--- src/rtl/pixel_packer.sv ---
// Packs PACK pixel nibbles popped from an async FIFO read port into
// one word and hands it to the framebuffer writer on valid/ready.
//
// Ports:
//   clock, reset     rising-edge clock, synchronous active-high reset
//   io_rdReq_en      pop request to the FIFO (combinational)
//   io_rdReq_data    popped nibble, qualified by io_rdReq_valid
//   io_rdReq_valid   data valid, one cycle after an accepted pop
//   io_empty         FIFO empty
//   io_flush         one-cycle request to emit a partial word
//   io_out_valid     output word valid
//   io_out_ready     downstream accepts the word
//   io_out_data      packed word, first nibble in the low bits
//   io_out_mask      per-nibble valid mask
//   io_words         words accepted downstream (wraps)
//
// Build option: define PIXEL_PACKER_FLUSH_EN to enable io_flush and
// the FLUSH state. Without it io_flush is ignored.

`timescale 1ns/1ps

module pixel_packer #(
  parameter int DATA_W = 4,
  parameter int PACK   = 4,
  parameter int CNT_W  = 16
) (
  input  logic                     clock,
  input  logic                     reset,
  output logic                     io_rdReq_en,
  input  logic [DATA_W-1:0]        io_rdReq_data,
  input  logic                     io_rdReq_valid,
  input  logic                     io_empty,
  input  logic                     io_flush,
  output logic                     io_out_valid,
  input  logic                     io_out_ready,
  output logic [PACK*DATA_W-1:0]   io_out_data,
  output logic [PACK-1:0]          io_out_mask,
  output logic [CNT_W-1:0]         io_words
);

  localparam int CW = $clog2(PACK + 1);
  localparam int W  = PACK * DATA_W;

  typedef enum logic [1:0] {
    FILL,
`ifdef PIXEL_PACKER_FLUSH_EN
    FLUSH,
`endif
    HOLD
  } state_t;

  state_t         state;
  logic [W-1:0]   pack_q;
  logic [CW-1:0]  cnt;
  logic           inflight;

  logic [CW-1:0]  cnt_sum;
  logic           capture;
  logic           last_nib;
  logic           out_free;
  logic           xfer;
  logic           load;
  logic [PACK-1:0] load_mask;

  // Reserved slots include the nibble already popped but not yet back.
  assign cnt_sum  = cnt + CW'(inflight);

  assign io_rdReq_en = !reset && (state == FILL) && !io_empty
                       && (cnt_sum < CW'(PACK));

  // A stray valid with nothing in flight (e.g. just after reset) is dropped.
  assign capture  = io_rdReq_valid && inflight && (cnt < CW'(PACK));
  assign last_nib = capture && (cnt == CW'(PACK - 1));
  assign out_free = !io_out_valid || io_out_ready;
  assign xfer     = io_out_valid && io_out_ready;

`ifdef PIXEL_PACKER_FLUSH_EN
  logic [PACK-1:0] part_mask;

  always_comb begin
    part_mask = '0;
    for (int i = 0; i < PACK; i++)
      part_mask[i] = (CW'(i) < cnt);
  end
`else
  logic unused_flush;
  assign unused_flush = io_flush;
`endif

  always_comb begin
    load      = 1'b0;
    load_mask = '1;
    case (state)
      HOLD: load = out_free;
`ifdef PIXEL_PACKER_FLUSH_EN
      FLUSH: begin
        if (!inflight && (cnt != '0) && out_free) begin
          load      = 1'b1;
          load_mask = part_mask;
        end
      end
`endif
      default: load = 1'b0;
    endcase
  end

  always_ff @(posedge clock) begin
    if (reset) begin
      state        <= FILL;
      pack_q       <= '0;
      cnt          <= '0;
      inflight     <= 1'b0;
      io_out_valid <= 1'b0;
      io_out_data  <= '0;
      io_out_mask  <= '0;
      io_words     <= '0;
    end else begin
      // A new pop in the same cycle as a return keeps one in flight.
      if (io_rdReq_en)
        inflight <= 1'b1;
      else if (io_rdReq_valid)
        inflight <= 1'b0;

      if (capture) begin
        for (int i = 0; i < PACK; i++)
          if (cnt == CW'(i))
            pack_q[i*DATA_W +: DATA_W] <= io_rdReq_data;
        cnt <= cnt + 1'b1;
      end

      if (xfer) begin
        io_out_valid <= 1'b0;
        io_words     <= io_words + 1'b1;
      end

      // Load wins over the transfer clear so valid stays high
      // when one word leaves and the next arrives together.
      if (load) begin
        io_out_valid <= 1'b1;
        io_out_data  <= pack_q;
        io_out_mask  <= load_mask;
        pack_q       <= '0;
        cnt          <= '0;
      end

      case (state)
        FILL: begin
          if (last_nib)
            state <= HOLD;
`ifdef PIXEL_PACKER_FLUSH_EN
          else if (io_flush)
            state <= FLUSH;
`endif
        end
        HOLD: begin
          if (load)
            state <= FILL;
        end
`ifdef PIXEL_PACKER_FLUSH_EN
        FLUSH: begin
          if (!inflight && ((cnt == '0) || out_free))
            state <= FILL;
        end
`endif
        default: state <= FILL;
      endcase
    end
  end

endmodule

--- config.mk ---
export PLATFORM = ihp-sg13g2
export DESIGN_NAME = pixel_packer
export DESIGN_NICKNAME = d
export VERILOG_FILES = /design/src/rtl/pixel_packer.sv
export SDC_FILE = /design/constraint.sdc
export NUM_CORES = 1
export LEC_CHECK = 0
export ABC_CLOCK_PERIOD_IN_PS = 1400
export BUFFER_PORTS_ARGS = -buffer_cell sg13g2_buf_2
export CORE_MARGIN = 30
export CORE_UTILIZATION = 57
export CTS_BUF_LIST = sg13g2_buf_2 sg13g2_buf_4 sg13g2_buf_8
export CTS_CLUSTER_SIZE = 5
export DETAILED_ROUTE_END_ITERATION = 6
export HOLD_SLACK_MARGIN = 0.15
export PLACE_DENSITY = 0.82
export SETUP_SLACK_MARGIN = 0.15
export SLEW_MARGIN = 10
export SYNTH_ARGS = -nofsm -noshare
export SYNTH_HDL_FRONTEND = slang
export SYNTH_SLANG_ARGS = --single-unit
--- constraint.sdc ---
create_clock -name clock -period 1.4 [get_ports clock]
set_input_delay 0.28 -clock clock [delete_from_list [all_inputs] [get_ports clock]]
set_output_delay 0.28 -clock clock [all_outputs]
set_load 0.02 [all_outputs]
==> results.json, run 1 <==
{
  "rows": 23,
  "cts_buffers": 9,
  "overflow": 0,
  "synth_ff_type": "dfrbpq_1",
  "grt_setup_unrepaired": "yes",
  "min_period_over_period": 0.8801,
  "finalSetupTns_ns": 0,
  "netlist_top_cells_count": "dfrbpq_1 (55), nand2_1 (54), a21oi_1 (41)",
  "worst_pin_slew_ns": 0.2900,
  "power_density_mw_per_mm2": 486.8,
  "vdd_drop_max_mv": 6.221,
  "cts.clk_slew.worst_paths_ns": 0.05,
  "end_kind": "output pin",
  "cts_root_buf": "buf_4",
  "ant_nets": 0,
  "fmax_mhz": 811.6,
  "status": "completed",
  "critPathMaxStageDelay_ns": 0.19,
  "synthTopCellsByArea": "dfrbpq_1 (59%), nand2_1 (8.5%), a21oi_1 (8.1%)",
  "cp-start-kind": "register",
  "crit_path_max_fanout": 2,
  "die_h_um": 149.7,
  "swShare": 0.1308,
  "clkLatencyLatePin_ns": 0.22,
  "pin_count": 48,
  "route.detailed.drc": 0,
  "cap_violations": 0,
  "worstSetupPathType": "reg -> out",
  "htree_levels": 3,
  "grt_pass1_vias": 1952,
  "area_growth_pct": 22.95,
  "num-nets-final": 397,
  "grt_usage": 0.04875,
  "max_slew_margin": 0.8843,
  "dr.pass1.iters": 4,
  "synth.distinct_cells": 27,
  "min_path_type": "in -> reg",
  "die_w_um": 149.7,
  "yosys_warnings": 1,
  "cellInternalPower_uw": 2385,
  "period_minus_slack_ns": 1.232,
  "synthCells": 262,
  "clockPowerShare": 0.199,
  "grt_antenna_before_repair": 0,
  "port_buffers": 46,
  "cts_hold_buf": 0,
  "yosysMostFrequentCell": "dfrbpq_1",
  "drv_fanout": 0,
  "grt_pass1_wl_um": 12200,
  "syn_area_per_cell_um2": 17.50,
  "hold_viol_final": 0,
  "slew_violations": 0,
  "worst_path_max_delay_cell": "dfrbpq_2",
  "synthesis.area_mm2": 0.004585,
  "vias_per_cell": 5.137,
  "cts_num_sinks": 55,
  "grt_max_degree": 9,
  "crit_arrival_ns": 0.95,
  "setup_viol": 0,
  "wl_per_cell_um": 21.04,
  "wirelength_um": 8123,
  "post-place-cells": 367,
  "leakagePower_uw": 0.1561,
  "cts_buffer_depth": 2,
  "cp.required_ns": 1.12,
  "antenna_cells": 0,
  "switchingPower_uw": 359.0,
  "yosysSeqAreaShare": 0.5877,
  "cts_tree": "built",
  "initial_core_util": 0.5907,
  "fin_skew_ns": 0.002815,
  "yosys.area.top_type_share": 0.5877,
  "rrSetupSlack_ns": 0.18,
  "coreArea_mm2": 0.007762,
  "layout-drive-gt1-share": 0.1762,
  "gp_congestion": 0.4864,
  "fin_cells": 386,
  "dpl.hpwl_um": 6339,
  "dr_total_vias": 1983,
  "drt_iter0_markers": 98,
  "synth-seq-cells": 55,
  "tap_cells": 0,
  "pwr-share-seq": 0.775,
  "yosysTopAreaCell": "dfrbpq_1",
  "combPwrFrac": 0.025,
  "crit_chain": "nand3_1 > xnor2_1 > or4_1 > inv_2 > buf_8",
  "die_area_mm2": 0.02241
}
[worst max-delay path: cells and delay by family, from the launching register on]
| kind | cells | cell delay [ns] |
|---|---|---|
| buf+inv | 2 | 0.13 |
| xor+xnor | 1 | 0.11 |
| simple gates | 2 | 0.30 |
| flops | 1 | 0.19 |
[worst paths after layout]
check             cells past startpoint                     from                      endpoint
setup reg to reg                     10      cnt[1]$_SDFFE_PP0P_       pack_q[13]$_SDFFE_PP0P_
hold / removal                        2                    reset     io_out_valid$_SDFFE_PP0P_
setup / recovery                      5      cnt[1]$_SDFFE_PP0P_                   io_rdReq_en
hold reg to reg                       2  pack_q[10]$_SDFFE_PP0P_  io_out_data[10]$_SDFFE_PP0P_
[placed cells by master, fill, tap and decap left out, drive strengths merged, types with 5 or more instances in the layout]
cell    count
a21oi      41
buf        83
dfrbpq     55
inv        12
nand2      54
nand2b     18
nand3       6
nand4       6
nor2       16
nor3        7
o21ai       5
tiehi      55
xnor2       8
xor2        5
[layer usage]
layer	part of all wire	global-route usage	vias up	wire, um
Metal1	-	-	1102	-
Metal2	0.55	0.1291	847	4482
Metal3	0.42	0.07244	34	3390
Metal4	0.031	0	0	250
Metal5	0	0	-	0
[cell families (layout without fill, tap and decap cells)]
kind of cell | count (synthesis) | count (layout) | share of synthesized area
AO/OA/AOI/OAI | 47 | 47 | 0.09379
multiplexers | 1 | 1 | 0.003957
flip-flops | 55 | 55 | 0.5877
buffers and inverters | 25 | 95 | 0.04116
other | 1 | 55 | 0.001583
XOR/XNOR | 13 | 13 | 0.04116
AND/OR/NAND/NOR | 120 | 120 | 0.2307
[power by group through the flow]
| stage | combinational (uW) | clock [uW] | sequential, uW |
|---|---|---|---|
| 2_1_floorplan | 40.9 | 0 | 2160 |
| 3_3_place_gp | 61.8 | 0 | 2160 |
| 3_5_place_dp | 62.7 | 0 | 2160 |
| 4_1_cts | 67.0 | 570 | 2130 |
| 5_1_grt | 78.4 | 614 | 2120 |
| 6_report | 69.5 | 547 | 2130 |
[layout make-up]
class,instances,area (um2)
tie,55,399.2
timing repair buffer,74,645.9
fill,364,2125
clock inverter,1,5.443
clock buffer,9,130.6
multi-input combinational,181,1695
inverter,11,61.69
sequential,55,2700
[registers in the layout, indices dropped and copies added, names as in the netlist]
name          flops
state             1
io_words         16
io_out_data      16
io_out_valid      1
cnt               3
inflight          1
pack_q           16
io_out_mask       1
[metrics by stage]
step / hold WS (ns) / area [um2] / power (uW) / util / setup slack, ns
floorplan: 0.2736 / 4977 / 2198 / - / 0.2969
finish: 0.2234 / 5637 / 2744 / 0.7263 / 0.1679
global placement: 0.2806 / 5412 / 2219 / 0.6973 / 0.1982
detailed placement: 0.2838 / 5412 / 2220 / 0.6973 / 0.1787
CTS: 0.2121 / 5621 / 2763 / 0.7242 / 0.1584
global route: 0.2149 / 5637 / 2816 / 0.7263 / 0.09138
[what timing repair did]
action | 4_1_cts | 5_1_grt
gates resized for setup | 5 | 1
setup buffers | 7 | 2
endpoints found under the setup margin | 1 | 6
pin swaps | 1 | 3
Note: power is estimated with default switching activity, not from simulation.
==> run 2: changes to the inputs <==
--- a/config.mk
+++ b/config.mk
@@ -5,10 +5,11 @@
 export SDC_FILE = /design/constraint.sdc
 export NUM_CORES = 1
 export LEC_CHECK = 0
+export ABC_AREA = 1
 export ABC_CLOCK_PERIOD_IN_PS = 1400
 export BUFFER_PORTS_ARGS = -buffer_cell sg13g2_buf_2
 export CORE_MARGIN = 30
-export CORE_UTILIZATION = 57
+export CORE_UTILIZATION = 56
 export CTS_BUF_LIST = sg13g2_buf_2 sg13g2_buf_4 sg13g2_buf_8
 export CTS_CLUSTER_SIZE = 5
 export DETAILED_ROUTE_END_ITERATION = 6
==> run 2 against run 1 <==
  * Sequential cell count unchanged
  * Routed wire length up 3.4%
  * Non-clock buffer count up 13
  * Area after synthesis down 6.7%
  * Setup slack worse by 0.095 ns
  * Global-route usage up 0.31 points
  * Final area down 0.55%
  * Count of clock-buffer cells in the layout up 6
  * Clock skew up 0.0059 ns
==> results.json, run 2 <==
{
  "cts_root_buf": "buf_4",
  "port_buffers": 46,
  "cts_tree": "built",
  "worst_path_max_delay_cell": "dfrbpq_2",
  "htree_levels": 3,
  "synth-seq-cells": 55,
  "pin_count": 48,
  "cp.required_ns": 1.51,
  "synthCells": 252,
  "cts_buffers": 9,
  "cts_num_sinks": 55,
  "die_w_um": 147.4,
  "gp_congestion": 0.4972,
  "final_util": 0.7423,
  "setup_viol": 0,
  "largestRegisters": "io_out_data x16, io_words x16, pack_q x16",
  "path_common_cell": "buf_1",
  "fmax_mhz": 753.6,
  "grt_pass1_vias": 1931,
  "period_minus_slack_ns": 1.327,
  "grt_max_degree": 9,
  "yosys.area.top_type_share": 0.6298,
  "syn_area_per_cell_um2": 16.98,
  "fin_skew_ns": 0.008675,
  "grt_pass1_wl_um": 12680,
  "cts.clk_slew.worst_paths_ns": 0.06,
  "pre_cts_ws_ns": -0.04634,
  "yosys_warnings": 1,
  "rows": 23,
  "yosysMostFrequentCell": "dfrbpq_1",
  "hold_viol_final": 0,
  "netlist_top_cells_count": "dfrbpq_1 (55), inv_1 (43), a21oi_1 (39)",
  "power_density_mw_per_mm2": 510.1,
  "critPathMaxStageDelay_ns": 0.20,
  "num-nets-final": 404,
  "dpl.hpwl_um": 6182,
  "end_kind": "register",
  "synth_ff_type": "dfrbpq_1",
  "crit_arrival_ns": 1.44,
  "slew_violations": 0,
  "vias_per_cell": 5.025,
  "status": "completed",
  "drt_iter0_markers": 148,
  "min_path_type": "in -> reg",
  "synth.distinct_cells": 18,
  "layout_commonest_cell": "buf_2",
  "synthesis.area_mm2": 0.004278,
  "cap_violations": 0,
  "worst_pin_slew_ns": 0.2357,
  "final_cell_mix": "buf_2 (57), tiehi (55), dfrbpq_1 (50)",
  "tap_cells": 0,
  "dr.pass1.iters": 4,
  "cp_num_buf_inv": 8,
  "ant_nets": 0,
  "cts_buffer_depth": 2,
  "initial_core_util": 0.5664,
  "wl_per_cell_um": 21.05,
  "overflow": 0,
  "die_h_um": 147.4,
  "coreArea_mm2": 0.007553,
  "dr_total_vias": 2005,
  "die_area_mm2": 0.02173,
  "clkLatencyLatePin_ns": 0.24,
  "max_slew_margin": 0.9060,
  "worstSetupPathType": "reg -> reg",
  "wirelength_um": 8397,
  "grt_usage": 0.05183,
  "nFillCells": 338,
  "yosysSeqAreaShare": 0.6298,
  "finalSetupTns_ns": 0,
  "yosysTopAreaCell": "dfrbpq_1",
  "crit_path_max_fanout": 2,
  "layout-drive-gt1-share": 0.2481,
  "ff_latch_area_mm2": 0.002703,
  "fin_ws_ns": 0.07306,
  "antenna_cells": 0,
  "crit_chain": "inv_2 > nor3_2 > nand4_1 > buf_1 > buf_1 > buf_1 > buf_1 > buf_1 > buf_1 > buf_2 > nor2_2 > nor2_2 > nor3_2",
  "cp-start-kind": "register",
  "crit_family": "buffers and inverters",
  "multiInputGateArea_mm2": 0.001346,
  "route.detailed.drc": 0,
  "leakagePower_uw": 0.1499,
  "grt_setup_unrepaired": "yes",
  "power.total_uw": 2860,
  "synthTopCellsByArea": "dfrbpq_1 (63%), a21oi_1 (8.3%), o21ai_1 (6.8%)",
  "min_period_over_period": 0.9478,
  "vdd_drop_max_mv": 3.472,
  "drv_fanout": 0,
  "area_growth_pct": 31.04,
  "grt_antenna_before_repair": 0
}
==> run 2: metal layers <==
layer	track usage	vias to the layer above	wire (um)
Metal5	0	-	0
Metal4	0.001046	0	223
Metal3	0.07153	42	3252
Metal2	0.1433	865	4921
Metal1	-	1098	-
==> run 2: stage by stage <==
stage	instance area, um2	cells	hold slack (ns)
final	5607	399	0.1982
after detailed placement	5171	362	0.2844
after global placement	5171	362	0.2813
after floorplan	4678	306	0.2691
after CTS	5465	392	0.1875
after global routing	5607	399	0.1868
==> run 2: final timing paths <==
check | cells after the start | slack, ns | start | end
max | 13 | 0.07 | io_words[2]$_SDFFE_PP0P_ | io_words[7]$_SDFFE_PP0P_
min | 2 | 0.20 | reset | io_out_valid$_SDFFE_PP0P_
max reg2reg | 13 | 0.07 | io_words[2]$_SDFFE_PP0P_ | io_words[7]$_SDFFE_PP0P_
min reg2reg | 2 | 0.30 | pack_q[0]$_SDFFE_PP0P_ | io_out_data[0]$_SDFFE_PP0P_
==> run 2: area by class of cell <==
class                   count  share of cell area
flip-flops and latches     55              0.4822
inverters                  43             0.04337
multi-input cells         143              0.2401
repair buffers             87              0.1291
clock inverters             1           0.0009709
clock buffers              15             0.03301
tie cells                  55             0.07120
==> run 2: power breakdown <==
| group | total [uW] | switching (uW) | internal [uW] |
|---|---|---|---|
| registers | 2130 | 2.23 | 2130 |
| clock network | 660 | 339 | 321 |
| logic | 71.4 | 53.5 | 17.9 |
==> run 2: cells by family after synthesis <==
kind of cell           Yosys count  synth area share
AOI/OAI and AO/OA               71            0.1506
DFF                             55            0.6298
buffers and inverters           53           0.07167
other                            1          0.001696
and+or+nand+nor                 72            0.1463
==> run 2: what timing repair did <==
| action | 4_1_cts | 5_1_grt |
|---|---|---|
| resized for setup | 1 | 23 |
| setup buffers | 14 | 7 |
| pin swaps | 1 | 5 |
| endpoints found under the setup margin | 4 | 21 |
| hold buffers | 0 | 0 |
==> run 3: changes to the inputs <==
==> constraint.sdc (replaced) <==
create_clock -name clock -period 1.4 [get_ports clock]
set_input_delay 0.21 -clock clock [delete_from_list [all_inputs] [get_ports clock]]
set_output_delay 0.21 -clock clock [all_outputs]
set_load 0.02 [all_outputs]
==> run 3 against run 2 <==
  * Register-to-register slack worse by 0.13 ns
  * Global-route usage is 0.11 points higher
  * The run now ends with setup timing unresolved
  * Combinational power up 1%
  * Final area down 1.3%
  * Sequential cell count did not move
  * Critical path type unchanged
  * Clock skew decreased by 0.0024 ns
  * Utilization decreased by 0.94 points
  * Largest power group unchanged
  * Sequential share of layout area up 0.62 points
==> results.json, run 3 (synthesis gave the netlist of run 2 again) <==
{
  "wl_per_cell_um": 20.61,
  "route.detailed.drc": 0,
  "cp-start-kind": "register",
  "critPathMaxStageDelay_ns": 0.21,
  "pin_count": 48,
  "die_h_um": 147.4,
  "antenna_cells": 0,
  "worstSetupPathType": "reg -> reg",
  "num-nets-final": 402,
  "pre_cts_ws_ns": -0.04465,
  "initial_core_util": 0.5664,
  "coreArea_mm2": 0.007553,
  "vias_per_cell": 4.980,
  "grt_pass1_wl_um": 12800,
  "layout_commonest_cell": "tiehi",
  "tap_cells": 0,
  "cp.required_ns": 1.52,
  "cts_root_buf": "buf_4",
  "port_buffers": 46,
  "cp.depth": 10,
  "finalSetupTns_ns": -0.1466,
  "fin_ws_ns": -0.06018,
  "cts_num_sinks": 55,
  "hold_depth": 4,
  "largestRegisters": "io_out_data x16, io_words x16, pack_q x16",
  "path_common_cell": "nor3_2",
  "dpl.hpwl_um": 6142,
  "metal4_length_um": 176,
  "period_minus_slack_ns": 1.460,
  "overflow": 0,
  "nFillCells": 350,
  "grt_antenna_before_repair": 0,
  "crit_family": "simple AND/OR/NAND/NOR gates",
  "worst_pin_slew_ns": 0.2051,
  "fin_skew_ns": 0.006288,
  "cts_buffer_depth": 2,
  "fmax_mhz": 684.8,
  "grt_setup_unrepaired": "yes",
  "routedLengthmetal2_um": 4890,
  "grt_pass1_vias": 1995,
  "cap_violations": 0,
  "end_kind": "register",
  "crit_chain": "nand2_2 > nor3_2 > buf_1 > nand4_1 > nor3_2 > nand4_1 > nor3_2 > and2_1 > nor2_2 > nor2_2",
  "ant_nets": 0,
  "slew_violations": 0,
  "drt_iter0_markers": 168,
  "htree_levels": 3,
  "max_slew_margin": 0.9182,
  "wirelength_um": 8181,
  "area_growth_pct": 29.39,
  "crit_path_max_fanout": 5,
  "clkLatencyLatePin_ns": 0.23,
  "cts.clk_slew.worst_paths_ns": 0.05,
  "dr.pass1.iters": 4,
  "die_area_mm2": 0.02173,
  "worst_path_max_delay_cell": "nor3_2",
  "placed_area_mm2": 0.005162,
  "cts_tree": "built",
  "setup_viol": 4,
  "grt_max_degree": 9,
  "min_path_type": "in -> reg",
  "crit_arrival_ns": 1.58,
  "layout-drive-gt1-share": 0.2091,
  "vdd_drop_max_mv": 4.006,
  "gp_congestion": 0.5077,
  "dr_total_vias": 1977,
  "drv_fanout": 0,
  "cp_num_buf_inv": 1,
  "leakagePower_uw": 0.1525,
  "failed_checks": "setup timing",
  "final_cell_mix": "tiehi (55), buf_2 (53), dfrbpq_1 (50)",
  "power_density_mw_per_mm2": 516.4,
  "power.total_uw": 2858,
  "status": "finished, violations left",
  "min_period_over_period": 1.043,
  "r2r_cells": 10,
  "final_area_mm2": 0.005536,
  "rows": 23,
  "die_w_um": 147.4,
  "final_util": 0.7329,
  "grt_usage": 0.05293,
  "cts_buffers": 9,
  "wl_metal3_um": 3091,
  "hold_viol_final": 0
}
[run 3: metrics by stage]
step	hold slack, ns	cells
2_1_floorplan	0.2691	306
3_3_place_gp	0.2789	361
3_5_place_dp	0.2861	361
4_1_cts	0.1785	394
5_1_grt	0.1777	397
6_report	0.1912	397
[run 3: final cells by class]
class                           count  area (um2)  share of cell area
Multi-Input combinational cell    143        1292              0.2334
Sequential cell                    55        2703              0.4884
Inverter                           43       239.5             0.04326
Timing Repair Buffer               85       711.2              0.1285
Clock buffer                       15       185.1             0.03343
Clock inverter                      1       5.443           0.0009833
Tie cell                           55       399.2             0.07211
[run 3: path summary, 6_finish.rpt]
check / from / to / slack [ns]
min reg2reg: pack_q[1]$_SDFFE_PP0P_ / pack_q[1]$_SDFFE_PP0P_ / 0.30
max reg2reg: io_words[0]$_SDFFE_PP0P_ / io_words[14]$_SDFFE_PP0P_ / -0.06
max: io_words[0]$_SDFFE_PP0P_ / io_words[14]$_SDFFE_PP0P_ / -0.06
min: io_rdReq_valid / inflight$_SDFFE_PP0P_ / 0.19
[run 3: worst min-delay path, stage by stage]
cell     delay [ns]
buf_2          0.05
inv_1          0.04
nand2_1        0.04
a21oi_1        0.06
[run 3: what timing repair did]
action | in CTS | in global routing
hold buffers | 1 | 0
setup endpoints to repair | 4 | 22
hold endpoints to repair | 2 | 0
gates resized for setup | 1 | 8
setup buffers | 16 | 3
pin swaps | 3 | 2
[run 3: layer usage]
metal,global-route usage,vias up,part of all wire
Metal4,0,4,0.022
Metal1,-,1090,-
Metal3,0.07347,46,0.38
Metal2,0.1469,837,0.60
Metal5,0,-,0.0027
[run 3: power by group]
| part | switching, uW | total (uW) | internal, uW |
|---|---|---|---|
| sequential | 2.53 | 2130 | 2130 |
| combinational | 52.8 | 72.1 | 19.3 |
| clock | 337 | 658 | 321 |
| total | 392 | 2860 | 2470 |
